[config.mk]
export PLATFORM = asap7
export DESIGN_NAME = sm4_round_iter_flat
export DESIGN_NICKNAME = d
export VERILOG_FILES = /design/src/rtl/sm4_pkg.sv /design/src/rtl/sm4_round_iter_if.sv /design/src/rtl/sm4_round_iter_tau.sv /design/src/rtl/sm4_round_iter.sv /design/src/flat_wrapper.sv
export SDC_FILE = /design/constraint.sdc
export NUM_CORES = 1
export LEC_CHECK = 0
export ABC_AREA = 0
export ABC_CLOCK_PERIOD_IN_PS = 2330
export BUFFER_PORTS_ARGS = -buffer_cell BUFx2_ASAP7_75t_R
export CELL_PAD_IN_SITES_DETAIL_PLACEMENT = 1
export CELL_PAD_IN_SITES_GLOBAL_PLACEMENT = 1
export CORE_AREA = 1.5 1.5 31.7 31.9
export CORNER = WC
export DETAILED_ROUTE_END_ITERATION = 10
export DIE_AREA = 0 0 33.2 33.4
export GPL_ROUTABILITY_DRIVEN = 0
export PLACE_DENSITY = 0.83
export SLEW_MARGIN = 20
export SYNTH_ARGS = -nofsm -noshare
export SYNTH_HDL_FRONTEND = slang
export SYNTH_SLANG_ARGS = --single-unit
[constraint.sdc]
# times in ps, capacitances in fF
create_clock -name CLK_i -period 2330 [get_ports CLK_i]
set_input_delay 466 -clock CLK_i [delete_from_list [all_inputs] [get_ports CLK_i]]
set_output_delay 466 -clock CLK_i [all_outputs]
set_load 2 [all_outputs]
[src/rtl/sm4_pkg.sv]
// Shared SM4 definitions: FSM states, round count, L-transform rotations and helpers.
package sm4_pkg;

  localparam int unsigned SM4_ROUNDS = 32;
  localparam int unsigned WORD_W     = 32;
  localparam int unsigned BLOCK_W    = 128;
  localparam int unsigned IDX_W      = 5;

  localparam int unsigned L_ROT0 = 2;
  localparam int unsigned L_ROT1 = 10;
  localparam int unsigned L_ROT2 = 18;
  localparam int unsigned L_ROT3 = 24;

  typedef enum logic [1:0] {
    ST_IDLE = 2'd0,
    ST_SUB  = 2'd1,
    ST_LIN  = 2'd2,
    ST_DONE = 2'd3
  } sm4_state_t;

  function automatic logic [WORD_W-1:0] sm4_rol(input logic [WORD_W-1:0] v,
                                                input int unsigned n);
    return (v << n) | (v >> (WORD_W - n));
  endfunction

  // Linear diffusion applied to the substituted word of each round.
  function automatic logic [WORD_W-1:0] sm4_l(input logic [WORD_W-1:0] b);
    return b ^ sm4_rol(b, L_ROT0) ^ sm4_rol(b, L_ROT1)
             ^ sm4_rol(b, L_ROT2) ^ sm4_rol(b, L_ROT3);
  endfunction

endpackage

[src/rtl/sm4_round_iter_if.sv]
// Host block handshake and round-key store port of the SM4 round engine.
interface sm4_round_iter_if;
  logic         DIN_VALID_i;
  logic         DIN_READY_o;
  logic [127:0] DIN_i;
  logic         DEC_i;
  logic [4:0]   RK_IDX_o;
  logic [31:0]  RK_i;
  logic         DOUT_VALID_o;
  logic         DOUT_READY_i;
  logic [127:0] DOUT_o;
  logic         BUSY_o;

  modport master (
    output DIN_VALID_i, DIN_i, DEC_i, RK_i, DOUT_READY_i,
    input  DIN_READY_o, RK_IDX_o, DOUT_VALID_o, DOUT_o, BUSY_o
  );

  modport slave (
    input  DIN_VALID_i, DIN_i, DEC_i, RK_i, DOUT_READY_i,
    output DIN_READY_o, RK_IDX_o, DOUT_VALID_o, DOUT_o, BUSY_o
  );
endinterface

[src/rtl/sm4_round_iter_tau.sv]
// Registered SM4 tau: four registered byte S-boxes, one cycle latency, no reset.
module sm4_sbox (
  input  logic       CLK_i,
  input  logic [7:0] A_i,
  output logic [7:0] Q_o
);
  localparam logic [7:0] SBOX [256] = '{
    8'hd6, 8'h90, 8'he9, 8'hfe, 8'hcc, 8'he1, 8'h3d, 8'hb7, 8'h16, 8'hb6, 8'h14, 8'hc2, 8'h28, 8'hfb, 8'h2c, 8'h05,
    8'h2b, 8'h67, 8'h9a, 8'h76, 8'h2a, 8'hbe, 8'h04, 8'hc3, 8'haa, 8'h44, 8'h13, 8'h26, 8'h49, 8'h86, 8'h06, 8'h99,
    8'h9c, 8'h42, 8'h50, 8'hf4, 8'h91, 8'hef, 8'h98, 8'h7a, 8'h33, 8'h54, 8'h0b, 8'h43, 8'hed, 8'hcf, 8'hac, 8'h62,
    8'he4, 8'hb3, 8'h1c, 8'ha9, 8'hc9, 8'h08, 8'he8, 8'h95, 8'h80, 8'hdf, 8'h94, 8'hfa, 8'h75, 8'h8f, 8'h3f, 8'ha6,
    8'h47, 8'h07, 8'ha7, 8'hfc, 8'hf3, 8'h73, 8'h17, 8'hba, 8'h83, 8'h59, 8'h3c, 8'h19, 8'he6, 8'h85, 8'h4f, 8'ha8,
    8'h68, 8'h6b, 8'h81, 8'hb2, 8'h71, 8'h64, 8'hda, 8'h8b, 8'hf8, 8'heb, 8'h0f, 8'h4b, 8'h70, 8'h56, 8'h9d, 8'h35,
    8'h1e, 8'h24, 8'h0e, 8'h5e, 8'h63, 8'h58, 8'hd1, 8'ha2, 8'h25, 8'h22, 8'h7c, 8'h3b, 8'h01, 8'h21, 8'h78, 8'h87,
    8'hd4, 8'h00, 8'h46, 8'h57, 8'h9f, 8'hd3, 8'h27, 8'h52, 8'h4c, 8'h36, 8'h02, 8'he7, 8'ha0, 8'hc4, 8'hc8, 8'h9e,
    8'hea, 8'hbf, 8'h8a, 8'hd2, 8'h40, 8'hc7, 8'h38, 8'hb5, 8'ha3, 8'hf7, 8'hf2, 8'hce, 8'hf9, 8'h61, 8'h15, 8'ha1,
    8'he0, 8'hae, 8'h5d, 8'ha4, 8'h9b, 8'h34, 8'h1a, 8'h55, 8'had, 8'h93, 8'h32, 8'h30, 8'hf5, 8'h8c, 8'hb1, 8'he3,
    8'h1d, 8'hf6, 8'he2, 8'h2e, 8'h82, 8'h66, 8'hca, 8'h60, 8'hc0, 8'h29, 8'h23, 8'hab, 8'h0d, 8'h53, 8'h4e, 8'h6f,
    8'hd5, 8'hdb, 8'h37, 8'h45, 8'hde, 8'hfd, 8'h8e, 8'h2f, 8'h03, 8'hff, 8'h6a, 8'h72, 8'h6d, 8'h6c, 8'h5b, 8'h51,
    8'h8d, 8'h1b, 8'haf, 8'h92, 8'hbb, 8'hdd, 8'hbc, 8'h7f, 8'h11, 8'hd9, 8'h5c, 8'h41, 8'h1f, 8'h10, 8'h5a, 8'hd8,
    8'h0a, 8'hc1, 8'h31, 8'h88, 8'ha5, 8'hcd, 8'h7b, 8'hbd, 8'h2d, 8'h74, 8'hd0, 8'h12, 8'hb8, 8'he5, 8'hb4, 8'hb0,
    8'h89, 8'h69, 8'h97, 8'h4a, 8'h0c, 8'h96, 8'h77, 8'h7e, 8'h65, 8'hb9, 8'hf1, 8'h09, 8'hc5, 8'h6e, 8'hc6, 8'h84,
    8'h18, 8'hf0, 8'h7d, 8'hec, 8'h3a, 8'hdc, 8'h4d, 8'h20, 8'h79, 8'hee, 8'h5f, 8'h3e, 8'hd7, 8'hcb, 8'h39, 8'h48
  };

  logic [7:0] r_q;

  always_ff @(posedge CLK_i) begin
    r_q <= SBOX[A_i];
  end

  assign Q_o = r_q;
endmodule

module sm4_tau (
  input  logic        CLK_i,
  input  logic [31:0] X_i,
  output logic [31:0] Y_o
);
  for (genvar g = 0; g < 4; g++) begin : g_byte
    sm4_sbox u_sbox (
      .CLK_i (CLK_i),
      .A_i   (X_i[8*g +: 8]),
      .Q_o   (Y_o[8*g +: 8])
    );
  end
endmodule

[src/rtl/sm4_round_iter.sv]
// Iterative SM4 round engine, two cycles per round (S-box, then L and word shift).
// Optional feature macro SM4_DEC_EN: honour DEC_i and walk the round keys in reverse.
module sm4_round_iter
  import sm4_pkg::*;
(
  input  logic              CLK_i,
  input  logic              RST_i,
  sm4_round_iter_if.slave   bus
);

  sm4_state_t         r_state;
  logic [WORD_W-1:0]  r_x0, r_x1, r_x2, r_x3;
  logic [IDX_W-1:0]   r_cnt;
  logic [IDX_W-1:0]   r_rk_idx;
  logic               r_din_ready;
  logic               r_dout_valid;
  logic [BLOCK_W-1:0] r_dout;
  logic               r_busy;

  logic [WORD_W-1:0]  w_tau_in;
  logic [WORD_W-1:0]  w_tau_out;
  logic [WORD_W-1:0]  w_new_word;
  logic [IDX_W-1:0]   w_cnt_inc;
  logic [IDX_W-1:0]   w_idx_next;
  logic [IDX_W-1:0]   w_idx_load;
  logic               w_last;

  assign w_tau_in   = r_x1 ^ r_x2 ^ r_x3 ^ bus.RK_i;
  assign w_new_word = r_x0 ^ sm4_l(w_tau_out);
  assign w_cnt_inc  = r_cnt + IDX_W'(1);
  assign w_last     = (r_cnt == IDX_W'(SM4_ROUNDS - 1));

`ifdef SM4_DEC_EN
  logic r_dec;

  // Direction is captured with the block so DEC_i may change while busy.
  always_ff @(posedge CLK_i or posedge RST_i) begin
    if (RST_i) begin
      r_dec <= 1'b0;
    end else if (r_state == ST_IDLE && bus.DIN_VALID_i) begin
      r_dec <= bus.DEC_i;
    end
  end

  assign w_idx_next = r_dec ? (IDX_W'(SM4_ROUNDS - 1) - w_cnt_inc) : w_cnt_inc;
  assign w_idx_load = bus.DEC_i ? IDX_W'(SM4_ROUNDS - 1) : IDX_W'(0);
`else
  assign w_idx_next = w_cnt_inc;
  assign w_idx_load = IDX_W'(0);
`endif

  sm4_tau u_tau (
    .CLK_i (CLK_i),
    .X_i   (w_tau_in),
    .Y_o   (w_tau_out)
  );

  // Round sequencer; every output is a register updated here.
  always_ff @(posedge CLK_i or posedge RST_i) begin
    if (RST_i) begin
      r_state      <= ST_IDLE;
      r_x0         <= '0;
      r_x1         <= '0;
      r_x2         <= '0;
      r_x3         <= '0;
      r_cnt        <= '0;
      r_rk_idx     <= '0;
      r_din_ready  <= 1'b1;
      r_dout_valid <= 1'b0;
      r_dout       <= '0;
      r_busy       <= 1'b0;
    end else begin
      case (r_state)
        ST_IDLE: begin
          if (bus.DIN_VALID_i) begin
            r_x0        <= bus.DIN_i[127:96];
            r_x1        <= bus.DIN_i[95:64];
            r_x2        <= bus.DIN_i[63:32];
            r_x3        <= bus.DIN_i[31:0];
            r_cnt       <= '0;
            r_rk_idx    <= w_idx_load;
            r_din_ready <= 1'b0;
            r_busy      <= 1'b1;
            r_state     <= ST_SUB;
          end
        end
        ST_SUB: begin
          r_state <= ST_LIN;
        end
        ST_LIN: begin
          r_x0 <= r_x1;
          r_x1 <= r_x2;
          r_x2 <= r_x3;
          r_x3 <= w_new_word;
          if (w_last) begin
            // Counter and key index hold at the final round; no wrap.
            r_dout       <= {w_new_word, r_x3, r_x2, r_x1};
            r_dout_valid <= 1'b1;
            r_state      <= ST_DONE;
          end else begin
            r_cnt    <= w_cnt_inc;
            r_rk_idx <= w_idx_next;
            r_state  <= ST_SUB;
          end
        end
        ST_DONE: begin
          if (bus.DOUT_READY_i) begin
            r_dout_valid <= 1'b0;
            r_din_ready  <= 1'b1;
            r_busy       <= 1'b0;
            r_state      <= ST_IDLE;
          end
        end
        default: begin
          r_state <= ST_IDLE;
        end
      endcase
    end
  end

  assign bus.DIN_READY_o  = r_din_ready;
  assign bus.RK_IDX_o     = r_rk_idx;
  assign bus.DOUT_VALID_o = r_dout_valid;
  assign bus.DOUT_o       = r_dout;
  assign bus.BUSY_o       = r_busy;

endmodule

[src/flat_wrapper.sv]
// flat-port wrapper written by rule: the top's interface ports become plain ports
module sm4_round_iter_flat import sm4_pkg::*;
  (CLK_i, RST_i, bus_DIN_VALID_i, bus_DIN_i, bus_DEC_i, bus_RK_i, bus_DOUT_READY_i, bus_DIN_READY_o, bus_RK_IDX_o, bus_DOUT_VALID_o, bus_DOUT_o, bus_BUSY_o);
  sm4_round_iter_if bus_i ();
  input  logic CLK_i;
  input  logic RST_i;
  input wire logic [$bits(bus_i.DIN_VALID_i)-1:0] bus_DIN_VALID_i;
  input wire logic [$bits(bus_i.DIN_i)-1:0] bus_DIN_i;
  input wire logic [$bits(bus_i.DEC_i)-1:0] bus_DEC_i;
  input wire logic [$bits(bus_i.RK_i)-1:0] bus_RK_i;
  input wire logic [$bits(bus_i.DOUT_READY_i)-1:0] bus_DOUT_READY_i;
  output wire logic [$bits(bus_i.DIN_READY_o)-1:0] bus_DIN_READY_o;
  output wire logic [$bits(bus_i.RK_IDX_o)-1:0] bus_RK_IDX_o;
  output wire logic [$bits(bus_i.DOUT_VALID_o)-1:0] bus_DOUT_VALID_o;
  output wire logic [$bits(bus_i.DOUT_o)-1:0] bus_DOUT_o;
  output wire logic [$bits(bus_i.BUSY_o)-1:0] bus_BUSY_o;
  assign bus_i.DIN_VALID_i = bus_DIN_VALID_i;
  assign bus_i.DIN_i = bus_DIN_i;
  assign bus_i.DEC_i = bus_DEC_i;
  assign bus_i.RK_i = bus_RK_i;
  assign bus_i.DOUT_READY_i = bus_DOUT_READY_i;
  assign bus_DIN_READY_o = bus_i.DIN_READY_o;
  assign bus_RK_IDX_o = bus_i.RK_IDX_o;
  assign bus_DOUT_VALID_o = bus_i.DOUT_VALID_o;
  assign bus_DOUT_o = bus_i.DOUT_o;
  assign bus_BUSY_o = bus_i.BUSY_o;
  sm4_round_iter u_core (.CLK_i(CLK_i), .RST_i(RST_i), .bus(bus_i));
endmodule
Yosys cells after proc, flatten, opt, wreduce, memory -nomap -nowiden. Memories as Yosys holds them, arrays and structs flattened. A register that Yosys moved wholly into a read port is not among the register bits. Index checks and enable logic that the tools add are counted.

Add/sub/neg operators: 1. Multiply operators: 0. Div/mod/pow operators: 0. $lt $le $gt $ge: 0. Eq/ne operators: 8. Shift operators: 0. Muxes and demuxes: 23. Bitwise gates (word level): 16. Reduce and logical (&&, ||, !) cells: 10.

Operators by type and width (number): case mux 32 bit (2 select lines) (4); bitwise XOR 32 bit (8); two-way mux 32 bit (4); inverter 8 -> 9 bit (4); bitwise OR 32 x 10 -> 32 bit (1); bitwise OR 32 x 18 -> 32 bit (1); bitwise OR 32 x 2 -> 32 bit (1); bitwise OR 32 x 24 -> 32 bit (1); two-way mux 5 bit (2); case mux 5 bit (2 select lines) (1); AND reduction 3 bit (3); case mux 2 bit (4 select lines) (1); two-way mux 2 bit (3); != test 2 bit (second input constant) (3); case mux 1 bit (2 select lines) (3); AND reduction 2 bit (3); nonzero test 2 bit (3); adder 5 x 1 -> 5 bit (second input constant) (1); == test 5 bit (second input constant) (1); two-way mux 1 bit (5); == test 2 bit (second input constant) (2); == test 2 x 1 -> 1 bit (second input constant) (1); logical NOT 2 bit (1); != test 2 x 1 -> 1 bit (second input constant) (1).

Flip-flop bits (word level): 266. Latch bits: 0. RAM bits: 0. Memory bits (read-only): 8192. Output and inout port bits: 136. Memories: 4.

Memories: (no name shown) (words 256, bits a word 8, read ports 1, clocked after memory_dff 1, wr ports 0, line sm4_round_iter_tau.sv:29) `r_q <= SBOX[A_i];`; (no name shown) (words 256, bits a word 8, read ports 1, clocked after memory_dff 1, wr ports 0, line sm4_round_iter_tau.sv:29); (no name shown) (words 256, bits a word 8, read ports 1, clocked after memory_dff 1, wr ports 0, line sm4_round_iter_tau.sv:29); (no name shown) (words 256, bits a word 8, read ports 1, clocked after memory_dff 1, wr ports 0, line sm4_round_iter_tau.sv:29).

Logic depth before layout (Yosys ltp). Gate-level depths: netlist of run 1.

Depth in word-level cells: 7. Gate-level depth with buffers: 11. Gate-level depth less buffers: 8.

Hierarchy. A second synthesis of run 1 with hierarchy kept.

Cells, all modules: 3699. Area total of the unflattened synthesis: 455.363 um2.

By module, submodules not included: sm4_round_iter (times used 1, cells an instance 1464, area each 220.406 um2); sm4_sbox (u_core.u_tau.g_byte[1].u_sbox ...) (times used 3, cells an instance 552, area each 57.606 um2); sm4_sbox (u_core.u_tau.g_byte[0].u_sbox) (times used 1, cells an instance 579, area each 62.140 um2).

Least setup slack after synthesis of run 1. Ideal clock, no wire load.

Path type: in2reg. From: input port bus_RK_i[4]. To: register u_core.u_tau.g_byte[0].u_sbox.r_q[0]. Arrival time: 881.0 ps. Required time: 2300.1 ps. Slack: 1419.0 ps. Stages: 9. Path through: XOR2x2 -> XNOR2x2 -> BUFx6f -> BUFx4f -> OR3x1 -> OA211x2 -> OR4x1 -> OA211x2 -> OAI22x1.

Longest elaborated chain between the ends: 2.

RTL lines: from (decl) (line flat_wrapper.sv:10) `input wire logic [$bits(bus_i.RK_i)-1:0] bus_RK_i;`; bitwise XOR 32 bit (line sm4_round_iter.sv:28) `assign w_tau_in = r_x1 ^ r_x2 ^ r_x3 ^ bus.RK_i;`; inverter 8 -> 9 bit (not written as such) (line sm4_round_iter_tau.sv:29); to (decl) (line sm4_round_iter_tau.sv:26) `logic [7:0] r_q;`.

No other way between the ends. A chain may end at the register's enable or synchronous reset.

Worst setup path after layout of run 1.
From: input port bus_RK_i[3]. To: register u_core.u_tau.g_byte[0].u_sbox.r_q[4].

Same word-level chain as after synthesis.

==> results.sh, run 1 <==
export IMPL_area_growth_pct=6.696
export IMPL_hold_depth=1
export IMPL_regToRegSetupSlack_ps=1490
export IMPL_start_util_pct=48.38
export IMPL_clock_latency_ps=138
export IMPL_syn_area_sq_um=441.6
export IMPL_maxCapViolCount=0
export IMPL_start_kind="input port"
export IMPL_async_flop_share_pct=89.26
export IMPL_synth_comb_area_leader="compound AO/OA/AOI/OAI gates"
export IMPL_core_area_sq_um=912.8
export IMPL_min_from="u_core.r_x0[26]"
export IMPL_routed_wl_mm=15.01
export IMPL_synth_area_leader_cell="DFFASRHQNx1"
export IMPL_wl_m2_mm=4.937
export IMPL_grt_start_max_net_pins=92
export IMPL_cp_arrival_ps=1166
export IMPL_reg2reg_to="u_core.bus.DOUT_o[64]"
export IMPL_avgSynthCellArea_sq_um=0.1255
export IMPL_die_h_microns=33.40
export IMPL_grtUsageTotal_pct=15.26
export IMPL_cts_resized=0
export IMPL_cts_tree="done"
export IMPL_port_buffer_count=299
export IMPL_synthFlopType="DFFASRHQNx1"
export IMPL_critical_path_required_ps=2449
export IMPL_final_area_sq_um=471.2
export IMPL_clkTransAtPathRegs_ps=22
export IMPL_wl_m3_mm=7.028
export IMPL_period_minus_slack_ps=1047
export IMPL_cts_root_buf="BUFx8"
export IMPL_seqCellArea_sq_um=110.2
export IMPL_grt_pass1_vias=32803
export IMPL_ys_ff_latch=298
export IMPL_drc=0
export IMPL_post_cts_setup_buffers=0
export IMPL_post_dp_hpwl_mm=10.60
export IMPL_holdPathEnd="u_core.r_x0[26]"
export IMPL_fmax_ghz=0.9547
export IMPL_yosysSeqAreaShare_pct=24.95
export IMPL_clockBufferDepth=3
export IMPL_wire_per_inst_microns=3.661
export IMPL_num_rows=112
export IMPL_synth_simple_area_share_pct=19.41
export IMPL_vias=39299
export IMPL_hold_violations=0
export IMPL_max_slew_margin_pct=14.07
export IMPL_cts_made_buffers=20
export IMPL_die_x_microns=33.20
export IMPL_yosysTopAreaCellShare_pct=22.83
export IMPL_status="completed"
export IMPL_drive_gt1_share_pct=38.44
export IMPL_finalCritPeriodShare_pct=44.95
export IMPL_final_nets=3970
export IMPL_synth_area_top_cells="DFFASRHQNx1, AO21x1, NAND2x1"
export IMPL_dieArea_sq_mm=0.001109
export IMPL_r2r_start="u_core.r_state[1]"
export IMPL_hp_class="reg -> reg"
export IMPL_top_layer="M7"
export IMPL_ant_nets=0
export IMPL_grt_pass1_wl_mm=21.27
export IMPL_yosys_warnings=1
export IMPL_diodes=0
export IMPL_dp_cells=4054
export IMPL_synthXorXnorAreaFrac_pct=9.832
export IMPL_drtIter0Drc=1513
export IMPL_r2r_cells=7
export IMPL_synth_compound_area_share_pct=37.33
export IMPL_whs_ps=86.38
export IMPL_num_io_pins=301
export IMPL_wl_m4_mm=2.489
export IMPL_multiInputGateArea_sq_um=294.7
export IMPL_placed_cell_area_sq_um=459.4
export IMPL_cts_num_sinks=298
export IMPL_via_per_inst=9.585
export IMPL_finalSetupViolations=0
export IMPL_tightest_slew_ps=275.0
export IMPL_setup_tns_ps=0
export IMPL_cp_max_fo=38
export IMPL_postCtsHoldBufs=0
export IMPL_rsz0062_at_grt="no"
export IMPL_synthCells=3519
export IMPL_yosysUniqueCellTypes=46
export IMPL_crit_type="in -> reg"
export IMPL_grt_overflow=0
export IMPL_slew_violations=0
export IMPL_skew_ps=15.35
export IMPL_final_fill_count=6338
export IMPL_detail_route_first_pass_iterations=5
export IMPL_stdcell_count=4100
export IMPL_htree_levels=1
export IMPL_cp_end_kind="register"
export IMPL_synth_fa_ha_area_share_pct=0.1783
==> how the worst max path moves through the flow <==
| stage | startpoint | to | slack (ps) |
|---|---|---|---|
| after floorplan | RST_i | u_core.bus.DIN_READY_o | 252 |
| final | bus_RK_i[3] | u_core.u_tau.g_byte[0].u_sbox.Q_o[4] | 1283 |
| after global placement | bus_RK_i[3] | u_core.u_tau.g_byte[0].u_sbox.Q_o[4] | 1175 |
| after detailed placement | bus_RK_i[3] | u_core.u_tau.g_byte[0].u_sbox.Q_o[4] | 1176 |
| after CTS | bus_RK_i[26] | u_core.u_tau.g_byte[3].u_sbox.Q_o[5] | 1311 |
| after global routing | bus_RK_i[3] | u_core.u_tau.g_byte[0].u_sbox.Q_o[4] | 1285 |
==> state kept, by name, summed over array words and instances (netlist names) <==
register	cells
u_core.bus.DIN_READY_o	1
u_core.r_x2	32
u_core.r_x0	32
u_core.r_x3	32
u_core.bus.DOUT_o	128
u_core.r_cnt	5
u_core.r_state	2
u_core.r_x1	32
u_core.bus.BUSY_o	1
u_core.bus.DOUT_VALID_o	1
u_core.u_tau.g_byte.u_sbox.Q_o	32
==> through the flow <==
step | util [%] | setup slack, ps
2_1_floorplan | - | 252.3
3_3_place_gp | 50.32 | 1175
3_5_place_dp | 50.32 | 1176
4_1_cts | 51.39 | 1311
5_1_grt | 51.62 | 1285
6_report | 51.62 | 1283
==> cells in the final DEF (no fill, tap or decap), types with 24 or more instances in the layout <==
master       instances
AND4x1              31
BUFx2              347
TIEHIx1            266
OA211x2            225
OAI21x1             51
XOR2x2              71
XNOR2x1             24
OR4x1               56
AND2x2             183
DFFHQNx1            32
AOI21x1            125
AO32x1              95
AO22x1              41
OA22x2              26
DFFASRHQNx1        266
OR2x2               30
OA21x2             298
NOR2x1              40
AO21x1             365
NAND2x1            352
XNOR2x2            167
AO221x1            127
INVx1              165
OR3x1              120
AND3x1             111
==> worst max-delay path, cell delays in order <==
cell and delay [ps]:
BUFx2 25, XOR2x2 45, XNOR2x1 108, BUFx2 156, NAND2x1 98, OA211x2 90
OR3x1 48, AO21x1 36, AND3x1 31, OA31x2 42
==> cell families after synthesis <==
kind of cell,count (synthesis)
AO/OA/AOI/OAI,1452
AND/OR/NAND/NOR,952
buffers and inverters,542
flip-flops,298
XOR/XNOR,268
adder cells (fa/ha/maj),6
other,1
==> synth_stat cells (13+ instances only) <==
master       count
BUFx2          302
AND3x1         111
BUFx3           56
DFFHQNx1        32
AOI21x1        125
OA21x2         298
XNOR2x2        167
XNOR2x1         24
NAND2x1        352
AO22x1          41
NOR2x1          40
AO21x1         365
OR3x1          120
XOR2x2          71
OA22x2          26
OA211x2        225
AO222x2         17
OR4x1           56
AND2x2         183
AND4x1          31
AOI221x1        15
OAI21x1         51
OR2x2           30
INVx1          166
AOI22x1         17
DFFASRHQNx1    266
BUFx6f          13
AO221x1        127
AOI211x1        19
AO32x1          95
==> final cells by class <==
type,instances,area share [%]
clock inverters,7,0.3125
repair buffers,375,6.232
clock buffers,29,1.761
well taps,281,1.739
inverters,166,1.550
tie cells,266,2.469
flip-flops and latches,298,23.38
multi-input cells,2678,62.55
==> layer usage <==
layer / vias up / track usage, %
M7: - / 0
M4: 412 / 5.243
M1: 13129 / -
M3: 4093 / 29.86
M5: 11 / 3.162
M2: 21652 / 36.32
M6: 2 / 0
Power of run 1 is not shown: default switching activity piles up to over one toggle a cycle in this logic, so the estimate is an artifact.
==> run 2, diff against run 1 <==
Settings changed: ABC_CLOCK_PERIOD_IN_PS 2330 to 1060.
Clock period 2330 ps to 1060 ps, I/O delays scaled along.
==> results.sh, run 2 (synthesis gave the netlist of run 1 again) <==
export IMPL_crit_type="reg -> reg"
export IMPL_max_slew_margin_pct=22.58
export IMPL_setup_tns_ps=0
export IMPL_cts_num_sinks=298
export IMPL_slew_violations=0
export IMPL_postCtsHoldBufs=0
export IMPL_cts_root_buf="BUFx8"
export IMPL_tightest_slew_ps=247.7
export IMPL_num_io_pins=301
export IMPL_critical_path_required_ps=1164
export IMPL_diodes=0
export IMPL_ant_nets=0
export IMPL_routed_wl_mm=15.13
export IMPL_dieArea_sq_mm=0.001109
export IMPL_cts_resized=0
export IMPL_die_h_microns=33.40
export IMPL_critical_path_top_delay_family="compound AO/OA/AOI/OAI gates"
export IMPL_area_growth_pct=6.861
export IMPL_grtUsageTotal_pct=15.39
export IMPL_hold_violations=0
export IMPL_cp_max_fo=39
export IMPL_htree_levels=1
export IMPL_whs_ps=86.93
export IMPL_rsz0062_at_grt="no"
export IMPL_post_dp_hpwl_mm=10.85
export IMPL_start_kind="register"
export IMPL_grt_overflow=0
export IMPL_status="completed"
export IMPL_hp_class="reg -> reg"
export IMPL_port_buffer_count=299
export IMPL_grt_start_max_net_pins=71
export IMPL_finalSetupViolations=0
export IMPL_detail_route_first_pass_iterations=5
export IMPL_skew_ps=16.99
export IMPL_slowest_stage="XOR2x2"
export IMPL_num_rows=112
export IMPL_clkTransAtPathRegs_ps=25
export IMPL_cts_tree="done"
export IMPL_post_cts_setup_buffers=0
export IMPL_core_area_sq_um=912.8
export IMPL_via_per_inst=9.565
export IMPL_final_common_cell="BUFx2"
export IMPL_fmax_ghz=1.302
export IMPL_finalCritPeriodShare_pct=72.47
export IMPL_timing_critical_path_buf_inv=1
export IMPL_final_nets=3996
export IMPL_start_util_pct=48.38
export IMPL_period_minus_slack_ps=768.1
export IMPL_vias=39466
export IMPL_drtIter0Drc=1343
export IMPL_maxCapViolCount=0
export IMPL_cp_arrival_ps=873
export IMPL_largest_reg_flops=128
export IMPL_grt_pass1_wl_mm=21.42
export IMPL_wire_per_inst_microns=3.667
export IMPL_grt_pass1_vias=33058
export IMPL_cp_end_kind="register"
export IMPL_die_x_microns=33.20
export IMPL_wl_m2_mm=4.893
export IMPL_clockBufferDepth=3
export IMPL_cp_cell_sequence="XNOR2x1, XOR2x2, BUFx2, NAND2x1, OA211x2, OA211x2, AO21x1, AO21x1, AOI22x1"
export IMPL_clock_latency_ps=138
export IMPL_wl_m3_mm=7.069
export IMPL_drc=0
export IMPL_drive_gt1_share_pct=38.86
export IMPL_worst_path_largest_cell_delay_ps=152
export IMPL_cts_made_buffers=20
export IMPL_layout_common_cells="BUFx2, AO21x1, NAND2x1"
export IMPL_wl_m4_mm=2.626
==> run 2: cell types whose count changed in the layout (fill, tap and decap cells not counted), sizes merged <==
| cell | change |
|---|---|
| BUF | +23 |
| CKINVDC | -1 |
| INV | +4 |
==> run 2: per-stage QoR <==
| stage | area [sq um] | std cells | worst slack [ps] | util [%] |
|---|---|---|---|---|
| floorplan | 453.2 | 3784 | 40.04 | - |
| global placement | 462.2 | 4086 | 248.7 | 50.64 |
| detailed placement | 462.2 | 4086 | 247.2 | 50.64 |
| CTS | 471.1 | 4122 | 310.7 | 51.61 |
| global route | 471.9 | 4126 | 281.1 | 51.70 |
| finish | 471.9 | 4126 | 291.9 | 51.70 |
==> run 2: final cells by class <==
| class | instances | area (sq um) |
|---|---|---|
| well taps | 281 | 8.194 |
| clock inverters | 10 | 1.443 |
| clock buffers | 26 | 7.465 |
| tie cells | 266 | 11.63 |
| multi-input cells | 2678 | 294.7 |
| repair buffers | 401 | 30.92 |
| fillers | 6397 | 440.9 |
| flip-flops and latches | 298 | 110.2 |
| inverters | 166 | 7.334 |
==> run 2: path summary, 6_finish.rpt <==
check / startpoint / end / slack (ps) / cells after the start
max reg2reg: u_core.r_x3[18] / u_core.u_tau.g_byte[2].u_sbox.Q_o[3] / 292 / 9
max: u_core.r_x3[18] / u_core.u_tau.g_byte[2].u_sbox.Q_o[3] / 292 / 9
min: u_core.r_x0[13] / u_core.r_x0[13] / 87 / 1
min in group asynchronous: RST_i / u_core.bus.DOUT_o[105] / 107 / 2
min reg2reg: u_core.r_x0[13] / u_core.r_x0[13] / 87 / 1
max in group asynchronous: RST_i / u_core.bus.DOUT_o[25] / 730 / 3
==> run 2: per-layer routing <==
layer / up-vias / part of all wire [%] / global-route usage (%)
M7: - / 0 / 0
M6: 0 / 0.013 / 0
M3: 4245 / 47 / 30.23
M2: 21580 / 32 / 35.68
M1: 13181 / - / -
M4: 456 / 17 / 6.140
M5: 4 / 3.6 / 3.219
==> run 2: worst reg2reg max path, stage delays in order, from the launching register on <==
cell	delay, ps
DFFASRHQNx1	146
XNOR2x1	63
XOR2x2	152
BUFx2	116
NAND2x1	37
OA211x2	57
OA211x2	54
AO21x1	42
AO21x1	40
AOI22x1	28
Power of run 2 is left out for the same reason.
